==> src/rtl/operand_loader_pkg.sv <==
// Shared definitions for the operand loader: state encoding, FIFO sizing and length clamp.
package operand_loader_pkg;

    localparam int DATA_W         = 32;
    localparam int FIFO_DEPTH_DEF = 8;
    localparam int MAX_LEN        = 8;

    typedef enum logic [1:0] {
        IDLE = 2'b00,
        LOAD = 2'b01,
        PAD  = 2'b10,
        DONE = 2'b11
    } state_t;

    function automatic logic [3:0] clamp_len(input logic [3:0] len);
        return (len > 4'(MAX_LEN)) ? 4'(MAX_LEN) : len;
    endfunction

endpackage

==> src/rtl/operand_loader_ns.sv <==
// Next-state logic for the operand loader: state, length latch, write count and host ready.
module operand_loader_ns
    import operand_loader_pkg::*;
#(
    parameter int FIFO_DEPTH = FIFO_DEPTH_DEF
) (
    input  logic [1:0] i_state,
    input  logic [3:0] i_len,
    input  logic [3:0] i_cnt,
    input  logic [3:0] i_load_len,
    input  logic       i_start,
    input  logic       i_clear,
    input  logic       i_din_valid,
    input  logic [3:0] i_fifo_count,
    input  logic       i_fifo_we,
    output logic [1:0] o_state_nxt,
    output logic [3:0] o_len_nxt,
    output logic [3:0] o_cnt_nxt,
    output logic       o_din_ready,
    output logic       o_wr,
    output logic       o_wr_pad,
    output logic       o_load_start
);

    localparam logic [4:0] DEPTH5 = 5'(FIFO_DEPTH);

    state_t     w_state;
    state_t     w_nxt;
    logic [4:0] w_occ;
    logic       w_space;
    logic [3:0] w_remaining;
    logic [3:0] w_len_new;
    logic       w_ready;

    assign w_state     = state_t'(i_state);
    // The write already registered this cycle lands next edge, so it counts as occupied.
    assign w_occ       = {1'b0, i_fifo_count} + {4'b0, i_fifo_we};
    assign w_space     = (w_occ < DEPTH5);
    assign w_remaining = i_len - i_cnt;
    assign w_len_new   = clamp_len(i_load_len);
    assign w_ready     = (w_state == LOAD) && (w_remaining != 4'd0) && w_space;

    always_comb begin
        w_nxt        = w_state;
        o_len_nxt    = i_len;
        o_cnt_nxt    = i_cnt;
        o_wr         = 1'b0;
        o_wr_pad     = 1'b0;
        o_load_start = 1'b0;
        case (w_state)
            IDLE: begin
                if (i_start) begin
                    o_len_nxt = w_len_new;
                    o_cnt_nxt = 4'd0;
                    if (w_len_new == 4'd0) begin
                        w_nxt = DONE;
                    end else begin
                        w_nxt        = LOAD;
                        o_load_start = 1'b1;
                    end
                end
            end
            LOAD: begin
                if (i_din_valid && w_ready) begin
                    o_wr      = 1'b1;
                    o_cnt_nxt = i_cnt + 4'd1;
                    if (w_remaining == 4'd1) begin
                        w_nxt = i_len[0] ? PAD : DONE;
                    end
                end
            end
            PAD: begin
                if (w_space) begin
                    o_wr      = 1'b1;
                    o_wr_pad  = 1'b1;
                    o_cnt_nxt = i_cnt + 4'd1;
                    w_nxt     = DONE;
                end
            end
            DONE: begin
                if (!i_start) begin
                    w_nxt = IDLE;
                end
            end
            default: w_nxt = IDLE;
        endcase
        if (i_clear) begin
            w_nxt        = IDLE;
            o_len_nxt    = i_len;
            o_cnt_nxt    = 4'd0;
            o_wr         = 1'b0;
            o_wr_pad     = 1'b0;
            o_load_start = 1'b0;
        end
    end

    assign o_state_nxt = w_nxt;
    assign o_din_ready = w_ready;

endmodule

==> src/rtl/operand_loader.sv <==
// Operand FIFO producer: loads a programmed word count from the host, zero-pads odd counts.
// Optional running sum output enabled by defining OPERAND_LOADER_SUM_EN.
module operand_loader
    import operand_loader_pkg::*;
#(
    parameter int FIFO_DEPTH = FIFO_DEPTH_DEF
) (
    input  logic              clk,
    input  logic              reset,
    input  logic              op_start,
    input  logic              op_clear,
    input  logic [3:0]        load_len,
    input  logic [DATA_W-1:0] din,
    input  logic              din_valid,
    output logic              din_ready,
    input  logic [3:0]        fifo_data_count,
    output logic              fifo_we,
    output logic [DATA_W-1:0] fifo_dout,
    output logic [3:0]        loaded_count,
    output logic              op_done
`ifdef OPERAND_LOADER_SUM_EN
    ,
    output logic [DATA_W-1:0] sum_out
`endif
);

    state_t            r_state;
    logic [3:0]        r_len;
    logic [3:0]        r_cnt;
    logic              r_we;
    logic [DATA_W-1:0] r_dout;

    logic [1:0]        w_state_nxt;
    logic [3:0]        w_len_nxt;
    logic [3:0]        w_cnt_nxt;
    logic              w_din_ready;
    logic              w_wr;
    logic              w_wr_pad;
    logic              w_load_start;

    operand_loader_ns #(
        .FIFO_DEPTH(FIFO_DEPTH)
    ) u_ns (
        .i_state     (r_state),
        .i_len       (r_len),
        .i_cnt       (r_cnt),
        .i_load_len  (load_len),
        .i_start     (op_start),
        .i_clear     (op_clear),
        .i_din_valid (din_valid),
        .i_fifo_count(fifo_data_count),
        .i_fifo_we   (r_we),
        .o_state_nxt (w_state_nxt),
        .o_len_nxt   (w_len_nxt),
        .o_cnt_nxt   (w_cnt_nxt),
        .o_din_ready (w_din_ready),
        .o_wr        (w_wr),
        .o_wr_pad    (w_wr_pad),
        .o_load_start(w_load_start)
    );

    always_ff @(posedge clk) begin
        if (reset) begin
            r_state <= IDLE;
            r_len   <= 4'd0;
            r_cnt   <= 4'd0;
            r_we    <= 1'b0;
            r_dout  <= '0;
        end else begin
            r_state <= state_t'(w_state_nxt);
            r_len   <= w_len_nxt;
            r_cnt   <= w_cnt_nxt;
            r_we    <= w_wr;
            if (w_wr) begin
                r_dout <= w_wr_pad ? '0 : din;
            end
        end
    end

`ifdef OPERAND_LOADER_SUM_EN
    logic [DATA_W-1:0] r_sum;

    // Pad writes add nothing, so only real host beats accumulate.
    always_ff @(posedge clk) begin
        if (reset || op_clear || w_load_start) begin
            r_sum <= '0;
        end else if (w_wr && !w_wr_pad) begin
            r_sum <= r_sum + din;
        end
    end

    assign sum_out = r_sum;
`endif

    assign din_ready    = w_din_ready;
    assign fifo_we      = r_we;
    assign fifo_dout    = r_dout;
    assign loaded_count = r_cnt;
    assign op_done      = (r_state == DONE);

endmodule

==> config.mk <==
export PLATFORM = ihp-sg13g2
export DESIGN_NAME = operand_loader
export DESIGN_NICKNAME = d
export VERILOG_FILES = /design/src/rtl/operand_loader_pkg.sv /design/src/rtl/operand_loader_ns.sv /design/src/rtl/operand_loader.sv
export SDC_FILE = /design/constraint.sdc
export NUM_CORES = 1
export LEC_CHECK = 0
export BUFFER_PORTS_ARGS = -buffer_cell sg13g2_buf_2
export CELL_PAD_IN_SITES_DETAIL_PLACEMENT = 2
export CELL_PAD_IN_SITES_GLOBAL_PLACEMENT = 2
export CORE_UTILIZATION = 32
export CTS_CLUSTER_SIZE = 6
export DETAILED_ROUTE_END_ITERATION = 6
export PLACE_DENSITY = 0.9
export SLEW_MARGIN = 10
export SYNTH_ARGS = -nofsm -noshare
export SYNTH_HDL_FRONTEND = slang
export SYNTH_SLANG_ARGS = --single-unit
==> constraint.sdc <==
create_clock -name clk -period 2 [get_ports clk]
set_clock_uncertainty 0.05 [all_clocks]
set_input_delay 0.3 -clock clk [delete_from_list [all_inputs] [get_ports clk]]
set_output_delay 0.3 -clock clk [all_outputs]
set_load 0.005 [all_outputs]
==> flow_summary.toml, run 1 <==
[drt]
ant_nets = 0
drt_iter0_markers = 135
drtPass1Iterations = 4
wl_per_cell_um = 25.7
viasPerCell = 5.40
num_vias = 2365
drc = 0
drt_wl_total_mm = 11.2

[sta]
finalMaxSlewViolations = 0
fin_crit_sh_pct = 90.0
slew_headroom_pct = 83.6
setup_viol = 0
worstMarginPinSlew_ns = 0.410
fmax_ghz = 0.555
whs_ns = 0.179
hold_viol = 0
drv_fanout = 0
fin_crit_ns = 1.80
tns_ns = 0
rsz0062_at_grt = "false"

[power_and_ir_drop]
power_leakage_nw = 487
vdd_drop_max_mv = 3.86
pwr_density_cell_nw_per_um2 = 299

[die]
well_tap_count = 0
core_sq_um = 13200
die_h_um = 152
die_x_um = 152
io_pins = 84
dieArea_sq_um = 23100
start_util_pct = 33.1
rows = 30

[logic_synthesis]
ys_seq_area_share_pct = 48.1
synthDistinctLibCells = 28
yosys.area.top_type = "dfrbpq_1"
yosys_register_bits = 43
synth_area_leaders = "dfrbpq_1 (48%), o21ai_1 (16%), and2_1 (7.3%), nand2_1 (6.6%), buf_1 (2.2%)"
yosysMostFrequentCell = "o21ai_1"
synth_ff_type = "dfrbpq_1"
synth_area_sq_um = 4380
ys_top_cells_by_count = "o21ai_1 (75), dfrbpq_1 (43), nand2_1 (40), and2_1 (35), buf_1 (13)"
yosysWarningCount = 1
synth_top_area_share_pct = 48.1
syn_avg_cell_area_sq_um = 15.3
synthCells = 287

[worst_hold_path]
hold_class = "in2reg"
min_path_cells = 2

[setup_path]
path_max_fanout = 4
cp.required_ns = 1.65
crit_type = "reg2out"
arrival_ns = 1.45
reg2reg_depth = 8
startpoint_type = "flip-flop"
setup.worst_path.end_class = "output port"

[cts]
clk_pin_slew_ns = 0.05
cts_hold_buf = 0
htreeDepth = 3
cts_buffers = 9
tritoncts = "done"
cts.path.max_buffers = 2
clockRootBuffer = "buf_4"
insertion_delay_ns = 0.24
postCtsSetupRepairBufs = 0
cts.sinks = 43

[run_status]
status = "complete, no violations"

[placement]
io_buffers = 83
place.gp.congestion = 0.509
hpwl_mm = 9.10

[finish]
regArea_sq_um = 2110
multi_input_area_sq_um = 2000
fin_nets = 480
fill_cells = 932
drive_above_1_share_pct = 22.6
diodes = 0
area_growth_pct = 28.5

[global_routing]
grt_pass1_vias = 2619
grt_pass1_wl_mm = 17.7
antenna_found_initial = 0
grt-ovfl-total = 0
grt_max_degree = 9
track_usage_pct = 6.78

[flow_run]
drv_cap = 0
flip-flops by register name, summed over array words and instances (netlist names):
signal and flops:
r_len 4, fifo_we 1, loaded_count 4, r_state 2
fifo_dout 32
cell usage in the layout (no fill, tap or decap):
cell,instances
buf_2,87
o21ai_1,75
dfrbpq_1,43
tiehi,43
nand2_1,40
and2_1,35
buf_1,29
nand2b_1,10
inv_1,9
buf_4,9
nor2_1,8
nor2b_1,7
a21oi_1,7
xnor2_1,5
nand4_1,5
nor4_1,4
mux2_1,4
nand3_1,3
nand3b_1,3
and3_1,2
a22oi_1,2
or2_1,2
nor2b_2,1
a21oi_2,1
a221oi_1,1
xor2_1,1
nor3_1,1
buf_8,1
power breakdown:
part | internal (mW) | switching [mW] | total, mW
Clock | 0.173 | 0.215 | 0.388
Combinational | 0.0533 | 0.0725 | 0.126
Sequential | 1.17 | 0.00314 | 1.17
cell families after synthesis:
logic type	count (synthesis)	share of synthesized area (%)
muxes	4	1.66
buffers and inverters	26	5.97
and+or+nand+nor	121	24.0
xor gates and xnor gates	6	1.99
DFF	43	48.1
other	1	0.166
AOI/OAI and AO/OA	86	18.2
cell type report:
| cell class | count | area share, % |
|---|---|---|
| clock buffer | 9 | 2.32 |
| clock inverter | 5 | 0.484 |
| inverter | 4 | 0.387 |
| multi-input combinational | 217 | 35.6 |
| sequential | 43 | 37.5 |
| tie | 43 | 5.55 |
| timing repair buffer | 117 | 18.2 |
worst max-delay path: stages (launching register included):
cell and delay [ns]:
dfrbpq_1 0.21, nor2b_2 0.14, a21oi_2 0.10, xnor2_1 0.10, a221oi_1 0.19, buf_2 0.15, nor2_1 0.05, nor4_1 0.15
buf_2 0.12
what timing repair did:
item                       CTS  global route
hold endpoints to repair     0             0
setup endpoints to repair    0             1
resized for setup            0             1
layer usage:
| metal | wire, um | vias up | global-route usage, % |
|---|---|---|---|
| Metal3 | 4390 | 29 | 9.31 |
| Metal2 | 6700 | 1075 | 19.0 |
| Metal5 | 0 | - | 0 |
| Metal4 | 147 | 0 | 0.0196 |
| Metal1 | - | 1261 | - |
through the flow:
stage | utilization, % | cell area [sq um] | setup WS [ns] | power, mW | std cells
2_1_floorplan | - | 4680 | 0.445 | 1.25 | 329
3_3_place_gp | 41.3 | 5460 | 0.360 | 1.30 | 424
3_5_place_dp | 41.3 | 5460 | 0.286 | 1.31 | 424
4_1_cts | 42.5 | 5620 | 0.161 | 1.70 | 438
5_1_grt | 42.5 | 5620 | 0.0344 | 1.75 | 438
6_report | 42.5 | 5620 | 0.200 | 1.68 | 438
final timing paths:
check                              endpoint  slack, ns                         start
hold / removal        r_len[3]$_SDFFE_PP0P_       0.18                         reset
hold reg to reg       r_len[3]$_SDFFE_PP0P_       0.28         r_len[3]$_SDFFE_PP0P_
setup / recovery                  din_ready       0.20  loaded_count[0]$_SDFFE_PP0P_
setup reg to reg  fifo_dout[9]$_SDFFE_PP0P_       0.28  loaded_count[1]$_SDFFE_PP0P_
Note: power is estimated with default switching activity, not from simulation.
==> run 2: changes to the inputs <==
Settings changed: CORE_ASPECT_RATIO set to 1.2, PLACE_DENSITY 0.9 to not set, PLACE_DENSITY_LB_ADDON set to 0.1.
==> run 2 against run 1 <==
  * Core utilization shrank 0.24 points
  * Critical path depth is the same
  * Sequential power is essentially flat
  * First-iteration DRC count shrank 24%
  * Sequential share of layout area grew 0.19 points
  * Power is essentially flat
  * Die area grew 0.14%
  * Hold slack gained 0.0024 ns
  * Final area shrank 0.52%
  * Clock power is essentially flat
==> flow_summary.toml, run 2 (synthesis results as in run 1) <==
[finish]
layout_commonest_cell = "buf_2"
layoutNonFillerInstCount = 437
fin_nets = 479
layout_common_cells = "buf_2 (84), o21ai_1 (75), dfrbpq_1 (43), tiehi (43), nand2_1 (40)"
fill_cells = 970
drive_above_1_share_pct = 21.7
diodes = 0
area_growth_pct = 27.8
largest_reg_flops = 32

[die]
die_h_um = 163
io_pins = 84
start_util_pct = 33.1
rows = 33
well_tap_count = 0
die_x_um = 142
core_sq_um = 13200
dieArea_sq_um = 23100

[cts]
postCtsSetupRepairBufs = 0
cts_resized = 0
cts_buffers = 9
htreeDepth = 3
clk_pin_slew_ns = 0.06
tritoncts = "done"
cts.path.max_buffers = 2
insertion_delay_ns = 0.24
cts.sinks = 43
cts_hold_buf = 0
clockRootBuffer = "buf_4"

[global_routing]
grt.metal4_usage_pct = 0.0998
metal2_usage_pct = 18.3
track_usage_pct = 6.70
grt_pass1_wl_mm = 17.3
grt_pass1_vias = 2556
grt-ovfl-total = 0
use_metal3_pct = 9.37
grt_max_degree = 9
grt.busiest_layer = "Metal2"
antenna_found_initial = 0

[drt]
drtPass1Iterations = 4
ant_nets = 0
wl_per_cell_um = 24.9
viasPerCell = 5.25
drt_iter0_markers = 102
drt_wl_total_mm = 10.9
drc = 0
num_vias = 2295

[setup_path]
crit_type = "reg2out"
path_max_fanout = 4
arrival_ns = 1.43
cp.required_ns = 1.65
critPathMaxStageDelay_ns = 0.22
setup.worst_path.end_class = "output port"
timing.critical_path.buf_inv = 2
crit_chain = "nor2b_1 -> a21oi_2 -> xnor2_1 -> a221oi_1 -> buf_1 -> nor2_1 -> nor4_1 -> buf_2"
startpoint_type = "flip-flop"
critPathTopFamily = "simple AND/OR/NAND/NOR gates"
crit_path_top_delay_cell = "dfrbpq_1"

[worst_hold_path]
hold_class = "in2reg"

[sta]
finalMaxSlewViolations = 0
tns_ns = 0
fin_crit_ns = 1.78
fin_crit_sh_pct = 89.1
rsz0062_at_grt = "false"
drv_fanout = 0
hold_viol = 0
slew_headroom_pct = 82.2
fmax_ghz = 0.561
setup_viol = 0
fin_ws_ns = 0.219
worstMarginPinSlew_ns = 0.446

[placement]
hpwl_mm = 8.80
place.gp.congestion = 0.491
pre_cts_slack_ns = 0.326
io_buffers = 83
place_inst = 423

[run_status]
status = "complete, no violations"

[power_and_ir_drop]
pwr_density_cell_nw_per_um2 = 301
power_leakage_nw = 480
vdd_drop_max_mv = 3.58

[flow_run]
drv_cap = 0
run 2: changes by cell type in the layout (fill, tap and decap cells not counted):
cell   change
buf_2      -3
buf_1      +3
buf_8      -1
run 2: report_power, final:
group	switching [mW]	internal (mW)
sequential	0.00348	1.17
combinational	0.0711	0.0509
clock	0.217	0.173
total	0.292	1.39
run 2: worst min-delay path, delay by kind of cell:
family	cells	cell delay, ns
AOI/OAI and AO/OA	1	0.05
and+or+nand+nor	1	0.03
buffers and inverters	1	0.06
run 2: stage by stage:
step	util, %	instance area, sq um	power (mW)	hold WS, ns
5_1_grt	42.3	5600	1.75	0.157
4_1_cts	42.3	5600	1.70	0.170
3_5_place_dp	41.1	5440	1.31	0.282
6_report	42.3	5600	1.68	0.182
3_3_place_gp	41.1	5440	1.30	0.260
2_1_floorplan	-	4680	1.25	0.237
run 2: final timing paths:
path,startpoint,endpoint,slack (ns),cells after the start
worst max-delay path,loaded_count[1]$_SDFFE_PP0P_,din_ready,0.22,8
worst min-delay path,din[0],fifo_dout[0]$_SDFFE_PP0P_,0.18,3
worst max register to register,loaded_count[1]$_SDFFE_PP0P_,fifo_dout[5]$_SDFFE_PP0P_,0.31,10
worst min register to register,r_len[2]$_SDFFE_PP0P_,r_len[2]$_SDFFE_PP0P_,0.29,2
run 2: cell type report:
type | instances | area [sq um] | share of cell area (%)
Multi-Input combinational cell | 217 | 2000 | 35.8
Inverter | 4 | 21.8 | 0.389
Clock buffer | 9 | 131 | 2.33
Tie cell | 43 | 312 | 5.58
Timing Repair Buffer | 116 | 994 | 17.8
Clock inverter | 5 | 27.2 | 0.486
Sequential cell | 43 | 2110 | 37.6
run 2: per-layer routing:
| layer | vias up | wire length [um] |
|---|---|---|
| Metal3 | 12 | 4260 |
| Metal1 | 1258 | - |
| Metal5 | - | 0 |
| Metal2 | 1025 | 6570 |
| Metal4 | 0 | 59 |
==> run 3: changes to the inputs <==
Settings changed: PLACE_DENSITY set to 0.88, PLACE_DENSITY_LB_ADDON 0.1 to not set.
==> run 3 against run 2 <==
  * Non-clock buffer count shrank 1
  * Die area unchanged
  * Core utilization fell by 0.055 points
  * Clock power is 2% lower
  * Clock-buffer cell count unchanged
  * Power shrank 0.28%
  * Sequential share of layout area about the same
  * Register-to-register slack about the same
  * Combinational power barely moved
  * Hold slack better by 0.0060 ns
  * Critical endpoint unchanged
  * Largest cell class unchanged
==> flow_summary.toml, run 3 (synthesis results as in run 1) <==
[run_status]
status = "complete, no violations"

[sta]
finalMaxSlewViolations = 0
tns_ns = 0
slew_headroom_pct = 82.9
rsz0062_at_grt = "false"
fmax_ghz = 0.556
worstMarginPinSlew_ns = 0.429
fin_crit_sh_pct = 89.9
setup_viol = 0
fin_ws_ns = 0.201
hold_viol = 0
drv_fanout = 0
fin_crit_ns = 1.80

[drt]
num_vias = 2342
drc = 0
drtPass1Iterations = 4
viasPerCell = 5.37
drt_iter0_markers = 125
drt_wl_total_mm = 11.1
ant_nets = 0
wl_per_cell_um = 25.4

[cts]
htreeDepth = 3
clockRootBuffer = "buf_4"
insertion_delay_ns = 0.23
cts.sinks = 43
clk_pin_slew_ns = 0.05
cts.path.max_buffers = 2
cts_buffers = 9
tritoncts = "done"

[finish]
regArea_sq_um = 2110
fin_nets = 478
design_area_sq_um = 5590
multi_input_area_sq_um = 2000
diodes = 0
largest_reg_flops = 32
fill_cells = 922
area_growth_pct = 27.6
layout_common_cells = "buf_2 (84), o21ai_1 (75), dfrbpq_1 (43), tiehi (43), nand2_1 (40)"
layout_commonest_cell = "buf_2"
drive_above_1_share_pct = 21.8

[die]
core_sq_um = 13200
dieArea_sq_um = 23100
start_util_pct = 33.1
well_tap_count = 0
rows = 33
io_pins = 84
die_h_um = 163
die_x_um = 142

[setup_path]
crit_chain = "nor2b_2 -> a21oi_2 -> xnor2_1 -> a221oi_1 -> buf_1 -> nor2_1 -> nor4_1 -> buf_2"
reg2reg_depth = 10
arrival_ns = 1.45
reg2reg_to = "fifo_dout[0]$_SDFFE_PP0P_"
crit_path_top_delay_cell = "dfrbpq_1"
startpoint_type = "flip-flop"
path_max_fanout = 4
critPathTopFamily = "simple AND/OR/NAND/NOR gates"
setup.worst_path.end_class = "output port"
crit_type = "reg2out"
cp.required_ns = 1.65
reg2reg_slack_ns = 0.30
reg2reg_from = "loaded_count[0]$_SDFFE_PP0P_"
timing.critical_path.buf_inv = 2
critPathMaxStageDelay_ns = 0.20

[placement]
hpwl_mm = 8.89
io_buffers = 83
dpl-instance-area_sq_um = 5420
pre_cts_slack_ns = 0.260
place.gp.congestion = 0.510

[worst_hold_path]
min_from = "reset"
hold_path_end = "r_len[2]$_SDFFE_PP0P_"
min_path_cells = 2
hold_class = "in2reg"

[flow_run]
drv_cap = 0

[power_and_ir_drop]
p_total_mw = 1.68
vdd_drop_max_mv = 3.77
pwr_density_cell_nw_per_um2 = 300
power_leakage_nw = 493

[global_routing]
antenna_found_initial = 0
grt_pass1_vias = 2579
grt-ovfl-total = 0
track_usage_pct = 6.60
grt_pass1_wl_mm = 17.2
grt_max_degree = 9
==> run 3: cell count changes in the layout (fill, tap and decap cells not counted) <==
cell	change
buf_1	-1
==> run 3: worst max-delay path by stage <==
stage / from / end / cells past startpoint
after floorplan: loaded_count[0]$_SDFFE_PP0P_ / fifo_dout[0]$_SDFFE_PP0P_ / 11
after global routing: loaded_count[0]$_SDFFE_PP0P_ / din_ready / 8
after CTS: loaded_count[0]$_SDFFE_PP0P_ / din_ready / 8
after detailed placement: fifo_data_count[2] / fifo_dout[0]$_SDFFE_PP0P_ / 10
final: loaded_count[0]$_SDFFE_PP0P_ / din_ready / 8
after global placement: fifo_data_count[2] / fifo_dout[11]$_SDFFE_PP0P_ / 10
==> run 3: per-layer routing <==
layer | GRT usage, % | vias up | wire length (um)
Metal5 | 0 | - | 0
Metal4 | 0 | 0 | 65
Metal3 | 9.68 | 15 | 4720
Metal2 | 17.6 | 1064 | 6290
Metal1 | - | 1263 | -
==> run 3: report_power, final <==
group	internal, mW	total, mW	switching (mW)
logic	0.0512	0.124	0.0731
clock network	0.173	0.384	0.211
registers	1.17	1.17	0.00272
==> run 3: area by class of cell <==
class,instances,share of cell area [%]
Clock buffer,9,2.34
Clock inverter,5,0.487
Inverter,4,0.390
Multi-Input combinational cell,217,35.8
Sequential cell,43,37.7
Tie cell,43,5.58
Timing Repair Buffer,115,17.7
==> run 3: worst register-to-register path: stages (launching register included) <==
cell	delay [ns]
dfrbpq_1	0.20
nor2b_2	0.13
a21oi_2	0.09
nor4_1	0.17
a221oi_1	0.09
buf_1	0.10
o21ai_1	0.12
buf_1	0.20
buf_1	0.23
o21ai_1	0.13
o21ai_1	0.05
==> run 3: what timing repair did <==
item | 4_1_cts | 5_1_grt
resized for setup | 0 | 0
hold endpoints to repair | 0 | 0
setup buffers | 0 | 1
endpoints found under the setup margin | 0 | 1
hold buffers | 0 | 0
==> run 3: per-stage QoR <==
step / instances / hold slack, ns / util (%)
final: 436 / 0.188 / 42.2
after global routing: 436 / 0.162 / 42.2
after detailed placement: 421 / 0.266 / 41.0
after CTS: 435 / 0.176 / 42.2
after global placement: 421 / 0.258 / 41.0
after floorplan: 329 / 0.237 / -
